### src/rtl/wb_pkg.sv
// Shared writeback definitions: result select, load func3 codes, ctrlWB layout.
// The ctrlWB bit indices are also used by the decode control unit.
package wb_pkg;

   typedef enum logic [1:0] {
      WB_ALU = 2'b00,
      WB_MEM = 2'b01,
      WB_PC4 = 2'b10,
      WB_IMM = 2'b11
   } wb_sel_e;

   localparam logic [2:0] F3_LB  = 3'b000;
   localparam logic [2:0] F3_LH  = 3'b001;
   localparam logic [2:0] F3_LW  = 3'b010;
   localparam logic [2:0] F3_LBU = 3'b100;
   localparam logic [2:0] F3_LHU = 3'b101;

   localparam int CTRL_W        = 7;
   localparam int CTRL_REGWRITE = 6;
   localparam int CTRL_WBSEL_HI = 5;
   localparam int CTRL_WBSEL_LO = 4;
   localparam int CTRL_F3_HI    = 3;
   localparam int CTRL_F3_LO    = 1;
   localparam int CTRL_RSVD     = 0;

   typedef struct packed {
      logic       regWrite;
      wb_sel_e    wbSel;
      logic [2:0] func3;
   } wb_ctrl_t;

   // Takes ctrlWB[6:1]; the reserved bit never reaches the pipeline.
   function automatic wb_ctrl_t ctrl_decode(
      input logic [CTRL_REGWRITE-CTRL_F3_LO:0] c
   );
      wb_ctrl_t r;
      r.regWrite = c[CTRL_REGWRITE-CTRL_F3_LO];
      r.wbSel    = wb_sel_e'(c[CTRL_WBSEL_HI-CTRL_F3_LO:
                               CTRL_WBSEL_LO-CTRL_F3_LO]);
      r.func3    = c[CTRL_F3_HI-CTRL_F3_LO:0];
      return r;
   endfunction

endpackage

### src/rtl/wb_load_align.sv
// Load extractor: picks byte/half/word from the raw memory word and extends it.
// Flags halfword and word accesses whose address is not naturally aligned.
module wb_load_align
   import wb_pkg::*;
#(
   parameter int XLEN = 32
) (
   input  logic [2:0]      i_func3,
   input  logic [1:0]      i_off,
   input  logic [XLEN-1:0] i_word,
   output logic [XLEN-1:0] o_data,
   output logic            o_misaligned
);

   logic [7:0]  w_byte;
   logic [15:0] w_half;

   always_comb begin
      w_byte = i_word[7:0];
      unique case (i_off)
         2'd0: w_byte = i_word[7:0];
         2'd1: w_byte = i_word[15:8];
         2'd2: w_byte = i_word[23:16];
         2'd3: w_byte = i_word[31:24];
      endcase
   end

   // Halfword lane follows off[1] only, even for a misaligned address.
   assign w_half = i_off[1] ? i_word[31:16] : i_word[15:0];

   always_comb begin
      o_data       = '0;
      o_misaligned = 1'b0;
      case (i_func3)
         F3_LB:  o_data = {{(XLEN-8){w_byte[7]}}, w_byte};
         F3_LBU: o_data = {{(XLEN-8){1'b0}}, w_byte};
         F3_LH: begin
            o_data       = {{(XLEN-16){w_half[15]}}, w_half};
            o_misaligned = i_off[0];
         end
         F3_LHU: begin
            o_data       = {{(XLEN-16){1'b0}}, w_half};
            o_misaligned = i_off[0];
         end
         F3_LW: begin
            o_data       = i_word;
            o_misaligned = (i_off != 2'b00);
         end
         default: o_data = '0;
      endcase
   end

endmodule

### src/rtl/wb_stage.sv
// Writeback stage: MEM/WB register, result select/align, regfile write, instret.
// Define WB_BYPASS_EN to add EX forwarding ports fed from the MEM/WB register.
module wb_stage
   import wb_pkg::*;
#(
   parameter int XLEN  = 32,
   parameter int CNT_W = 64
) (
   input  logic             i_clk,
   input  logic             i_reset_n,
   input  logic             i_valid,
   input  logic             i_stall,
   input  logic             i_flush,
   input  logic [6:0]       i_ctrlWB,
   input  logic [4:0]       i_rd,
   input  logic [XLEN-1:0]  i_aluResult,
   input  logic [XLEN-1:0]  i_memData,
   input  logic [XLEN-1:0]  i_pcPlus4,
   input  logic [XLEN-1:0]  i_imm,
   output logic             o_wrSig,
   output logic [4:0]       o_wrReg,
   output logic [XLEN-1:0]  o_wrData,
   output logic             o_misalign,
   output logic [CNT_W-1:0] o_instret
`ifdef WB_BYPASS_EN
   ,
   output logic             o_fwdValid,
   output logic [4:0]       o_fwdReg,
   output logic [XLEN-1:0]  o_fwdData
`endif
);

   wb_ctrl_t         r_ctrl;
   logic             r_valid;
   logic             r_done;
   logic [4:0]       r_rd;
   logic [XLEN-1:0]  r_alu;
   logic [XLEN-1:0]  r_mem;
   logic [XLEN-1:0]  r_pc4;
   logic [XLEN-1:0]  r_imm;
   logic [CNT_W-1:0] r_instret;

   logic [XLEN-1:0]  w_ldData;
   logic             w_alignMis;
   logic             w_mis;
   logic             w_commit;
   logic             w_unused;

   assign w_unused = i_ctrlWB[CTRL_RSVD];

   always_ff @(posedge i_clk or negedge i_reset_n) begin
      if (!i_reset_n) begin
         r_valid   <= 1'b0;
         r_done    <= 1'b0;
         r_ctrl    <= '0;
         r_rd      <= '0;
         r_alu     <= '0;
         r_mem     <= '0;
         r_pc4     <= '0;
         r_imm     <= '0;
         r_instret <= '0;
      end else begin
         if (!i_stall) begin
            r_valid <= i_valid & ~i_flush;
            r_done  <= 1'b0;
            r_ctrl  <= ctrl_decode(i_ctrlWB[CTRL_REGWRITE:CTRL_F3_LO]);
            r_rd    <= i_rd;
            r_alu   <= i_aluResult;
            r_mem   <= i_memData;
            r_pc4   <= i_pcPlus4;
            r_imm   <= i_imm;
         end else if (w_commit) begin
            r_done <= 1'b1;
         end
         if (w_commit) begin
            r_instret <= r_instret + CNT_W'(1);
         end
      end
   end

   wb_load_align #(.XLEN(XLEN)) u_align (
      .i_func3      (r_ctrl.func3),
      .i_off        (r_alu[1:0]),
      .i_word       (r_mem),
      .o_data       (w_ldData),
      .o_misaligned (w_alignMis)
   );

   // Only the first cycle of a held entry may write, flag or count.
   assign w_commit   = r_valid & ~r_done;
   assign w_mis      = (r_ctrl.wbSel == WB_MEM) & w_alignMis;
   assign o_wrSig    = w_commit & r_ctrl.regWrite &
                       (r_rd != 5'd0) & ~w_mis;
   assign o_misalign = w_commit & w_mis;
   assign o_wrReg    = r_rd;
   assign o_instret  = r_instret;

   always_comb begin
      o_wrData = r_alu;
      unique case (r_ctrl.wbSel)
         WB_ALU: o_wrData = r_alu;
         WB_MEM: o_wrData = w_ldData;
         WB_PC4: o_wrData = r_pc4;
         WB_IMM: o_wrData = r_imm;
      endcase
   end

`ifdef WB_BYPASS_EN
   // Held for the whole stall so EX keeps seeing the pending result.
   assign o_fwdValid = r_valid & r_ctrl.regWrite &
                       (r_rd != 5'd0) & ~w_mis;
   assign o_fwdReg   = r_rd;
   assign o_fwdData  = o_wrData;
`endif

endmodule

### config.mk
export PLATFORM = ihp-sg13g2
export DESIGN_NAME = wb_stage
export DESIGN_NICKNAME = d
export VERILOG_FILES = /design/src/rtl/wb_pkg.sv /design/src/rtl/wb_load_align.sv /design/src/rtl/wb_stage.sv
export SDC_FILE = /design/constraint.sdc
export NUM_CORES = 1
export LEC_CHECK = 0
export BUFFER_PORTS_ARGS = -buffer_cell sg13g2_buf_4
export CAP_MARGIN = 20
export CORE_MARGIN = 22
export CORE_UTILIZATION = 48
export CTS_BUF_LIST = sg13g2_buf_8
export DETAILED_ROUTE_END_ITERATION = 6
export GPL_ROUTABILITY_DRIVEN = 0
export PLACE_DENSITY = 0.73
export SLEW_MARGIN = 10
export SYNTH_ARGS = -nofsm -noshare
export SYNTH_HDL_FRONTEND = slang
export SYNTH_HIERARCHICAL = 1
export SYNTH_SLANG_ARGS = --single-unit
### constraint.sdc
create_clock -name i_clk -period 1.2 [get_ports i_clk]
set_input_delay 0.18 -clock i_clk [delete_from_list [all_inputs] [get_ports i_clk]]
set_output_delay 0.18 -clock i_clk [all_outputs]
set_load 0.1 [all_outputs]
# Word-level counts from Yosys, hierarchy flattened
# Cells that the tools add are included.
# Widths: inputs -> output; s select.
# word_totals
elab_cells	46
output_inout_bits	103
ff_bits	205
input_bits	145
# op_classes
mux	7
bitwise_logic	10
n_eq_ne	11
n_addsub	1
reduce_logical	6
# op_table
op	count
$pmux 32 s5	1
$pmux 32 s4	1
$add 64x1->64 const B	1
$pmux 8 s4	1
$mux 16	1
$eq 2x2->1 const B	4
$and 1x1->1	7
$eq 3x3->1 const B	2
$reduce_bool 5->1	1
$eq 2x1->1 const B	2
$logic_not 2->1	2
$eq 3x1->1 const B	1
$eq 3x2->1 const B	1
$logic_not 3->1	1
$not 1->1	3
$mux 1	2
$ne 2x1->1 const B	1
$pmux 1 s2	1
$reduce_bool 2->1	1
$reduce_or 2->1	1

# Longest topological paths before layout
# Gate-level depths: netlist (run 1).
# logic_depth
depth_word	6
depth_mapped	8
mapped_depth_nobuf	7

# Hierarchy
# Netlist (run 1), hierarchy kept.
# by_module_without_submodules
module	n_inst	seq_area_each_um2	cells_each	area_per_inst_um2
wb_stage	1	10042.7	606	16407.6
wb_load_align	1	0.0	109	1057.2

# Worst setup path before layout (run 1)
# Ideal clock, no wire load.
# synth_timing
path_kind	reg2reg
start	reg r_instret[6], in the netlist o_instret[6]
end	reg r_instret[48], in the netlist o_instret[48]
setup_ns	0.138
period_less_slack_ns	1.721
required_time_ns	1.062
path_buffers	2
slack_ns	-0.521
stages_incl_launch_ff	8
arrival_ns	1.584
cell_sequence	dfrbpq_1 -> nand3_1 -> nor4_2 -> nand3_1 -> buf_4 -> buf_16 -> nor4_2 -> xor2_1
# synth_between
elab_chain_cells	1
# synth_lines
element	line_no	text
start: declaration	wb_stage.sv:41	logic [CNT_W-1:0] r_instret;
start signal: assignment	wb_stage.sv:76	r_instret <= r_instret + CNT_W'(1);
$add 64x1->64	wb_stage.sv:76	
# Every way passes these cells.
# A chain may end at the register's enable or synchronous reset.

# Final worst setup path (run 1)
# layout_timing
start	reg r_alu[1]
end	out o_wrData[21]
# layout_between
elab_chain_cells	4
elab_cells_between_ends	8
cone_classes	eq/ne: 3; mux: 4; reduce/logical: 1
# layout_lines
element	line_no	text
start: declaration	wb_stage.sv:37	logic [XLEN-1:0] r_alu;
start signal: assignment	wb_stage.sv:68	r_alu <= i_aluResult;
$eq 2x2->1 (tied with other cells)	wb_load_align.sv:20	unique case (i_off)
$pmux 8 s4	wb_load_align.sv:20	
$pmux 32 s5 *	wb_load_align.sv:34	case (i_func3)
via w_ldData[21]	wb_stage.sv:43	logic [XLEN-1:0] w_ldData;
$pmux 32 s4 *	wb_stage.sv:100	unique case (r_ctrl.wbSel)
end: declaration	wb_stage.sv:22	output logic [XLEN-1:0] o_wrData,
# The timed path passes the listed nets; every way through them passes the cells marked *.

==> results by group, run 1 <==
Detailed routing
  • WL final: around 40 mm
  • Violation count after the first detailed-route iteration: 310
  • Total via count after detailed routing: slightly below 7k
  • Average routed wire per standard cell: 33.6 um
  • Number of DRC violations after detailed routing: 0
  • Number of nets with antenna violations after detailed routing: 0
  • Vias per std cell: 5.79
  • Detailed Routing Iterations Pass 1: 4

Global routing
  • Total congestion overflow: 0
  • Largest net degree at the start of global routing: 9
  • Total routing resource utilization after global routing: roughly a tenth
  • Wire length of the first global-routing pass: a little under 60 mm
  • Antenna violations before repair: 0
  • Number of global-route vias before repair: 7706

Worst setup path
  • Kind of critical path: reg -> out
  • Worst r2r src: o_instret[2]
  • Type of origin of the critical path: register
  • Crit path required time: 1020 ps
  • Worst EP arrival: roughly 1500 ps
  • Timing startpoint of the critical path: r_alu[1]
  • CP endpoint kind: primary output
  • Maximum net fanout on the critical path: 4

STA
  • Setup total negative slack: -16580 ps
  • Period utilization: 137%
  • Pins over their fanout limit: 0
  • Highest Clock Rate: 0.607 GHz
  • Crit path time final: 1650 ps
  • Final worst slack: -446 ps
  • Fin. max-slew vios: 0
  • Final setup vio count: between 80 and 90
  • Count of endpoints failing hold in the final timing report: 0
  • Skew final: approximately 6.2 ps
  • Relative slew margins: 89.5%
  • Worst-margin pin slew: 263 ps
  • Unrepaired setup endpoints after global routing: true

Logic synthesis
  • Cell types with the largest area share after synthesis: dfrbpq_1 58%, mux2_1 15%, mux4_1 7.2%
  • XOR/XNOR Fraction of Synth Area: under 10%
  • Syn Std Cell Area: between 0.015 and 0.02 sq mm
  • Area fraction of the dominant cell type after synthesis: between 50 and 60%
  • Simple-gate share of the synthesized area: under 10%
  • Gate Count Post-Synth: 715
  • Complex-gate fraction of the synthesized area: ~2.4%
  • Biggest area consumer among synthesized cells: dfrbpq_1
  • Number of register bits inferred by synthesis: roughly 200
  • Net count after synthesis: between 800 and 900
  • Syn avg cell area: approximately 24 sq um
  • Post-synthesis cell type count: 33
  • Synth Warn #: 4
  • Mux share of post-synthesis cell area: approximately 23%
  • Portion of the post-synthesis area used by sequential elements: a little under three fifths
  • Main combinational cell family by area after synthesis: multiplexers

Place
  • Post-Place Cell Area: 0.0227 sq mm
  • Placement Setup Slack: -204 ps
  • Placed Instances: ~1.1k
  • Hpwl dp: approximately 33 mm
  • Count of buffers from port buffering: 246

Power
  • Leakage component of the power: 955 nW
  • Maximum vdd drop: slightly below 7000 uV
  • Pwr dens: a little over 700 mW/mm^2

Outcome
  • Violated checks: negative setup slack
  • Outcome: finished, violations left

Flow run
  • Maximum Capacitance Violations: 0

Clock tree
  • Count of hold buffers inserted by post-cts repair: 0
  • CTS HTree Levels: 2
  • Total CTS buffers: 31
  • TritonCTS Sinks: around 210
  • Clock tree from TritonCTS: done
  • Source-to-sink clock delay at the later pin of the worst-skew pair: 270 ps
  • Buffer levels on the longest clock path: 3
  • Clk Tree Root Cell: buf_8
  • Worst-path clk slew: about 40 ps

Floorplan
  • Full die area: about 0.055 sq mm
  • Starting density of the core: between 40 and 50%
  • Height of the chip: 235 um
  • Standard cell core area: approximately 0.036 sq mm
  • Die extent in x: around 230 um
  • Top-Level Pins: between 200 and 250
  • Number of placement rows: 50
  • Tapcell count: 0

Layout
  • Area growth from synthesis to layout: 40.9%
  • Final design utilization: around 70%
  • Total Nets Final: roughly 1.3k
  • Antenna fix cells: 0
  • Non-filler instance count after layout: roughly 1.2k
  • Fraction of final layout cells sized beyond drive strength 1: approximately 40%
  • Post-route cell area: 0.0246 sq mm

Worst hold path
  • Classification of the worst-slack hold path: in -> reg
  • Launch point of the worst hold path: i_ctrlWB[1]
-- where the power goes --
| part | switching [mW] | total [mW] | internal, mW |
|---|---|---|---|
| combinational | 2.02 | 3.75 | 1.73 |
| clock | 1.66 | 3.75 | 2.09 |
| sequential | 0.239 | 10.0 | 9.78 |
| total | 3.92 | 17.5 | 13.6 |
-- kinds of logic after synthesis --
| logic type | count (synthesis) |
|---|---|
| compound gates | 44 |
| xor+xnor | 64 |
| buf+inv | 80 |
| flops | 205 |
| mux | 181 |
| simple gates | 141 |
-- through the flow --
stage	total power, mW	hold slack [ps]
floorplan	12.2	277
finish	17.5	99.3
global route	18.0	69.2
CTS	17.5	79.4
detailed placement	13.4	272
global placement	13.4	271
-- registers in the layout, summed over array words and instances (netlist names) --
signal	flops
o_instret	64
r_alu	32
r_imm	32
r_mem	32
r_pc4	32
r_ctrl	6
o_wrReg	5
r_done	1
r_valid	1
-- cell usage in the layout (no fill, tap or decap), types with 16 or more instances in the layout --
cell / n
a22oi_1: 16
buf_1: 160
buf_2: 33
buf_4: 228
buf_8: 95
dfrbpq_1: 154
dfrbpq_2: 51
inv_1: 38
mux2_1: 148
mux4_1: 33
nand2_1: 20
nand3_1: 19
nand4_1: 16
nor3_2: 17
o21ai_1: 27
xnor2_1: 37
xor2_1: 27
-- final timing paths --
path                                  to  cells past startpoint  slack [ps]
max reg2reg                o_instret[53]                      8        -150
min in group asynchronous       r_pc4[2]                      1         130
min reg2reg                o_instret[63]                      1         280
max                         o_wrData[21]                      8        -450
min                            r_ctrl[0]                      2         100
max in group asynchronous      r_imm[20]                      4         570
-- layer usage --
| metal | vias up | wire [um] | GRT usage [%] |
|---|---|---|---|
| Metal5 | - | 4 | 0 |
| Metal1 | 3720 | - | - |
| Metal2 | 3125 | 21000 | 22.9 |
| Metal4 | 2 | 486 | 0 |
| Metal3 | 79 | 18700 | 15.9 |
-- synth_stat cells --
cell type	instances
a21oi_1	1
a22oi_1	16
and2_1	3
and3_1	1
and4_1	1
buf_1	31
buf_16	1
buf_2	3
buf_4	4
buf_8	2
dfrbpq_1	205
inv_1	39
mux2_1	148
mux4_1	33
nand2_1	32
nand2_2	1
nand2b_1	4
nand3_1	19
nand3b_1	2
nand4_1	16
nor2_1	17
nor2_2	1
nor2b_1	4
nor2b_2	2
nor3_1	7
nor3_2	11
nor4_1	3
nor4_2	13
o21ai_1	27
or2_1	2
or4_1	2
xnor2_1	37
xor2_1	27
-- critical path, stage by stage (launching register included) --
cell,delay (ps)
dfrbpq_2,200
mux2_1,150
nor2b_1,40
or4_1,230
buf_4,100
buf_2,90
o21ai_1,60
mux4_1,220
buf_8,120
-- area by class of cell --
class | count | area (sq um)
clock buffers | 34 | 802
fillers | 1568 | 11400
inverters | 39 | 218
multi-input cells | 430 | 6970
flip-flops and latches | 205 | 10100
repair buffers | 488 | 6480
-- repair_timing --
item | in CTS | in global routing
gates cloned | 0 | 0
setup buffers | 30 | 16
resized for setup | 65 | 21
pin swaps | 34 | 28
setup endpoints to repair | 71 | 91
Note: power is estimated with default switching activity, not from simulation.
==> run 2: changes to the inputs <==
PLACE_DENSITY = 0.7   (was 0.73)
clock period = 1.95 ns   (was 1.2 ns; I/O delays follow)
==> results by group, run 2 (synthesized netlist as in run 1, its figures left out) <==
STA
  • Crit path time final: 1850 ps
  • Final setup vio count: 0 (was 82)
  • Highest Clock Rate: 0.539 GHz
  • Unrepaired setup endpoints after global routing: true (unchanged)
  • Count of endpoints failing hold in the final timing report: 0 (unchanged)
  • Setup total negative slack: 0 ps (was -16580 ps)
  • Skew final: 6.17 ps (was 6.22 ps)
  • Worst-margin pin slew: 340 ps (was 263 ps)
  • Pins over their fanout limit: 0 (unchanged)
  • Fin. max-slew vios: 0 (unchanged)
  • Relative slew margins: 86.4% (was 89.5%)
  • Period utilization: between 90% and 100%

Place
  • Post-Place Cell Area: 0.0214 sq mm (was 0.0227 sq mm)
  • Hpwl dp: 30.0 mm (was 32.6 mm)
  • Count of buffers from port buffering: 246 (unchanged)

Clock tree
  • Worst-path clk slew: 30 ps (was 40 ps)
  • Buffer levels on the longest clock path: 3 (unchanged)
  • Total CTS buffers: 31 (unchanged)
  • Count of hold buffers inserted by post-cts repair: 0 (unchanged)
  • Source-to-sink clock delay at the later pin of the worst-skew pair: 270 ps (about the same)
  • Clock tree from TritonCTS: done (unchanged)
  • CTS HTree Levels: 2 (unchanged)
  • Clk Tree Root Cell: buf_8 (unchanged)
  • TritonCTS Sinks: 205 (unchanged)

Worst setup path
  • Kind of critical path: reg -> out (unchanged)
  • Worst EP arrival: 1560 ps (was 1470 ps)
  • Maximum net fanout on the critical path: 8 (was 4)
  • Crit path required time: 1660 ps (was 1020 ps)
  • FF-to-FF setup slack: 350 ps (was -150 ps)
  • Crit path largest cell delay: 230 ps (about the same)
  • Cells traversed along the worst timing path: buf_2 -> inv_1 -> nor3_2 -> a22oi_1 -> o21ai_1 -> mux4_1 -> buf_4 (was mux2_1 -> nor2b_1 -> or4_1 -> buf_4 -> buf_2 -> o21ai_1 -> mux4_1 -> buf_8)
  • CP endpoint kind: primary output (unchanged)
  • Type of origin of the critical path: register (unchanged)
  • Critical path's slowest cell: dfrbpq_2 (was or4_1)

Floorplan
  • Height of the chip: 235 um (unchanged)
  • Full die area: 0.0551 sq mm (unchanged)
  • Number of placement rows: 50 (unchanged)
  • Tapcell count: 0 (unchanged)
  • Standard cell core area: 0.0360 sq mm (unchanged)
  • Starting density of the core: 48.5% (unchanged)
  • Top-Level Pins: 248 (unchanged)
  • Die extent in x: 235 um (unchanged)

Detailed routing
  • Average routed wire per standard cell: 34.5 um (was 33.6 um)
  • Detailed Routing Iterations Pass 1: 4 (unchanged)
  • Number of nets with antenna violations after detailed routing: 0 (unchanged)
  • Violation count after the first detailed-route iteration: 239 (was 310)
  • Vias per std cell: 6.06 (was 5.79)
  • Total via count after detailed routing: 6391 (was 6926)
  • WL final: 36.4 mm (was 40.2 mm)
  • Number of DRC violations after detailed routing: 0 (unchanged)

Layout
  • Antenna fix cells: 0 (unchanged)
  • Max FFs per register: 64 (unchanged)
  • Area growth from synthesis to layout: 27.8% (was 40.9%)
  • Final design utilization: 62.0% (was 68.3%)
  • Leading cell type in the layout, fill and taps excluded: buf_4 (unchanged)
  • Post-route cell area: 0.0223 sq mm (was 0.0246 sq mm)
  • Most frequent cells in the layout: 241 x buf_4, 203 x dfrbpq_1, 148 x mux2_1 (was 228 x buf_4, 160 x buf_1, 154 x dfrbpq_1)
  • Fraction of final layout cells sized beyond drive strength 1: 31.2% (was 40.0%)
  • Layout fillers: 1722 (was 1568)
  • Total Nets Final: 1199 (was 1340)

Global routing
  • Largest net degree at the start of global routing: 9 (unchanged)
  • Antenna violations before repair: 0 (unchanged)
  • Wire length of the first global-routing pass: 53.6 mm (was 59.1 mm)
  • Total congestion overflow: 0 (unchanged)
  • Total routing resource utilization after global routing: 8.60% (was 9.51%)
  • Number of global-route vias before repair: 7077 (was 7706)

Outcome
  • Outcome: completed (was finished, violations left)

Power
  • Maximum vdd drop: 4350 uV (was 6940 uV)
  • Pwr dens: 466 mW/mm^2 (was 712 mW/mm^2)
  • Leakage component of the power: 1040 nW (was 955 nW)
  • Final total power: 10.4 mW (was 17.5 mW)

Flow run
  • Maximum Capacitance Violations: 0 (unchanged)

Worst hold path
  • Classification of the worst-slack hold path: in -> reg (unchanged)
## run 2: changes by cell type in the layout (fill, tap and decap cells not counted), sizes merged
cell / previous run / this run
buf: 522 / 381
## run 2: routing by layer
| metal | wire length (um) | GRT usage (%) | share of wire [%] |
|---|---|---|---|
| Metal5 | 0 | 0 | 0 |
| Metal2 | 19200 | 20.3 | 53 |
| Metal3 | 17000 | 14.7 | 47 |
| Metal4 | 252 | 0 | 0.69 |
## run 2: critical path, delay by kind of cell (launching register included)
kind | cells | cell delay (ps)
mux | 1 | 210
simple gates | 1 | 190
flops | 1 | 230
buf+inv | 3 | 390
compound gates | 2 | 260
## run 2: timing repair
| action | in CTS | in global routing |
|---|---|---|
| gates resized for setup | 1 | 15 |
| setup buffers | 0 | 8 |
| endpoints found under the setup margin | 12 | 23 |
| pin swaps | 0 | 2 |
## run 2: worst paths after layout
kind,from,end,cells after the start
worst max register to register,r_valid,o_instret[48],6
worst max-delay path,r_alu[1],o_wrData[5],7
max in group asynchronous,i_reset_n,o_instret[46],4
worst min register to register,o_instret[63],o_instret[63],1
min in group asynchronous,i_reset_n,o_instret[40],1
worst min-delay path,i_valid,r_valid,3
## run 2: cell type report
class,instances,area [sq um],area share [%]
Sequential cell,205,10000,45.0
Timing Repair Buffer,347,4440,19.9
Clock buffer,34,802,3.59
Multi-Input combinational cell,430,6820,30.5
Inverter,39,212,0.951
## run 2: report_power, final
part	total (mW)	internal (mW)	switching (mW)
Clock	2.29	1.28	1.01
Sequential	6.18	6.01	0.174
Combinational	1.93	0.805	1.12
Total	10.4	8.09	2.30
## run 2: stage by stage
stage,hold slack (ps),setup WS [ps],cells
after CTS,196,0.566,1047
after detailed placement,274,249,1013
after global routing,180,-13.0,1055
after floorplan,282,229,715
after global placement,270,257,1013
final,211,95.1,1055
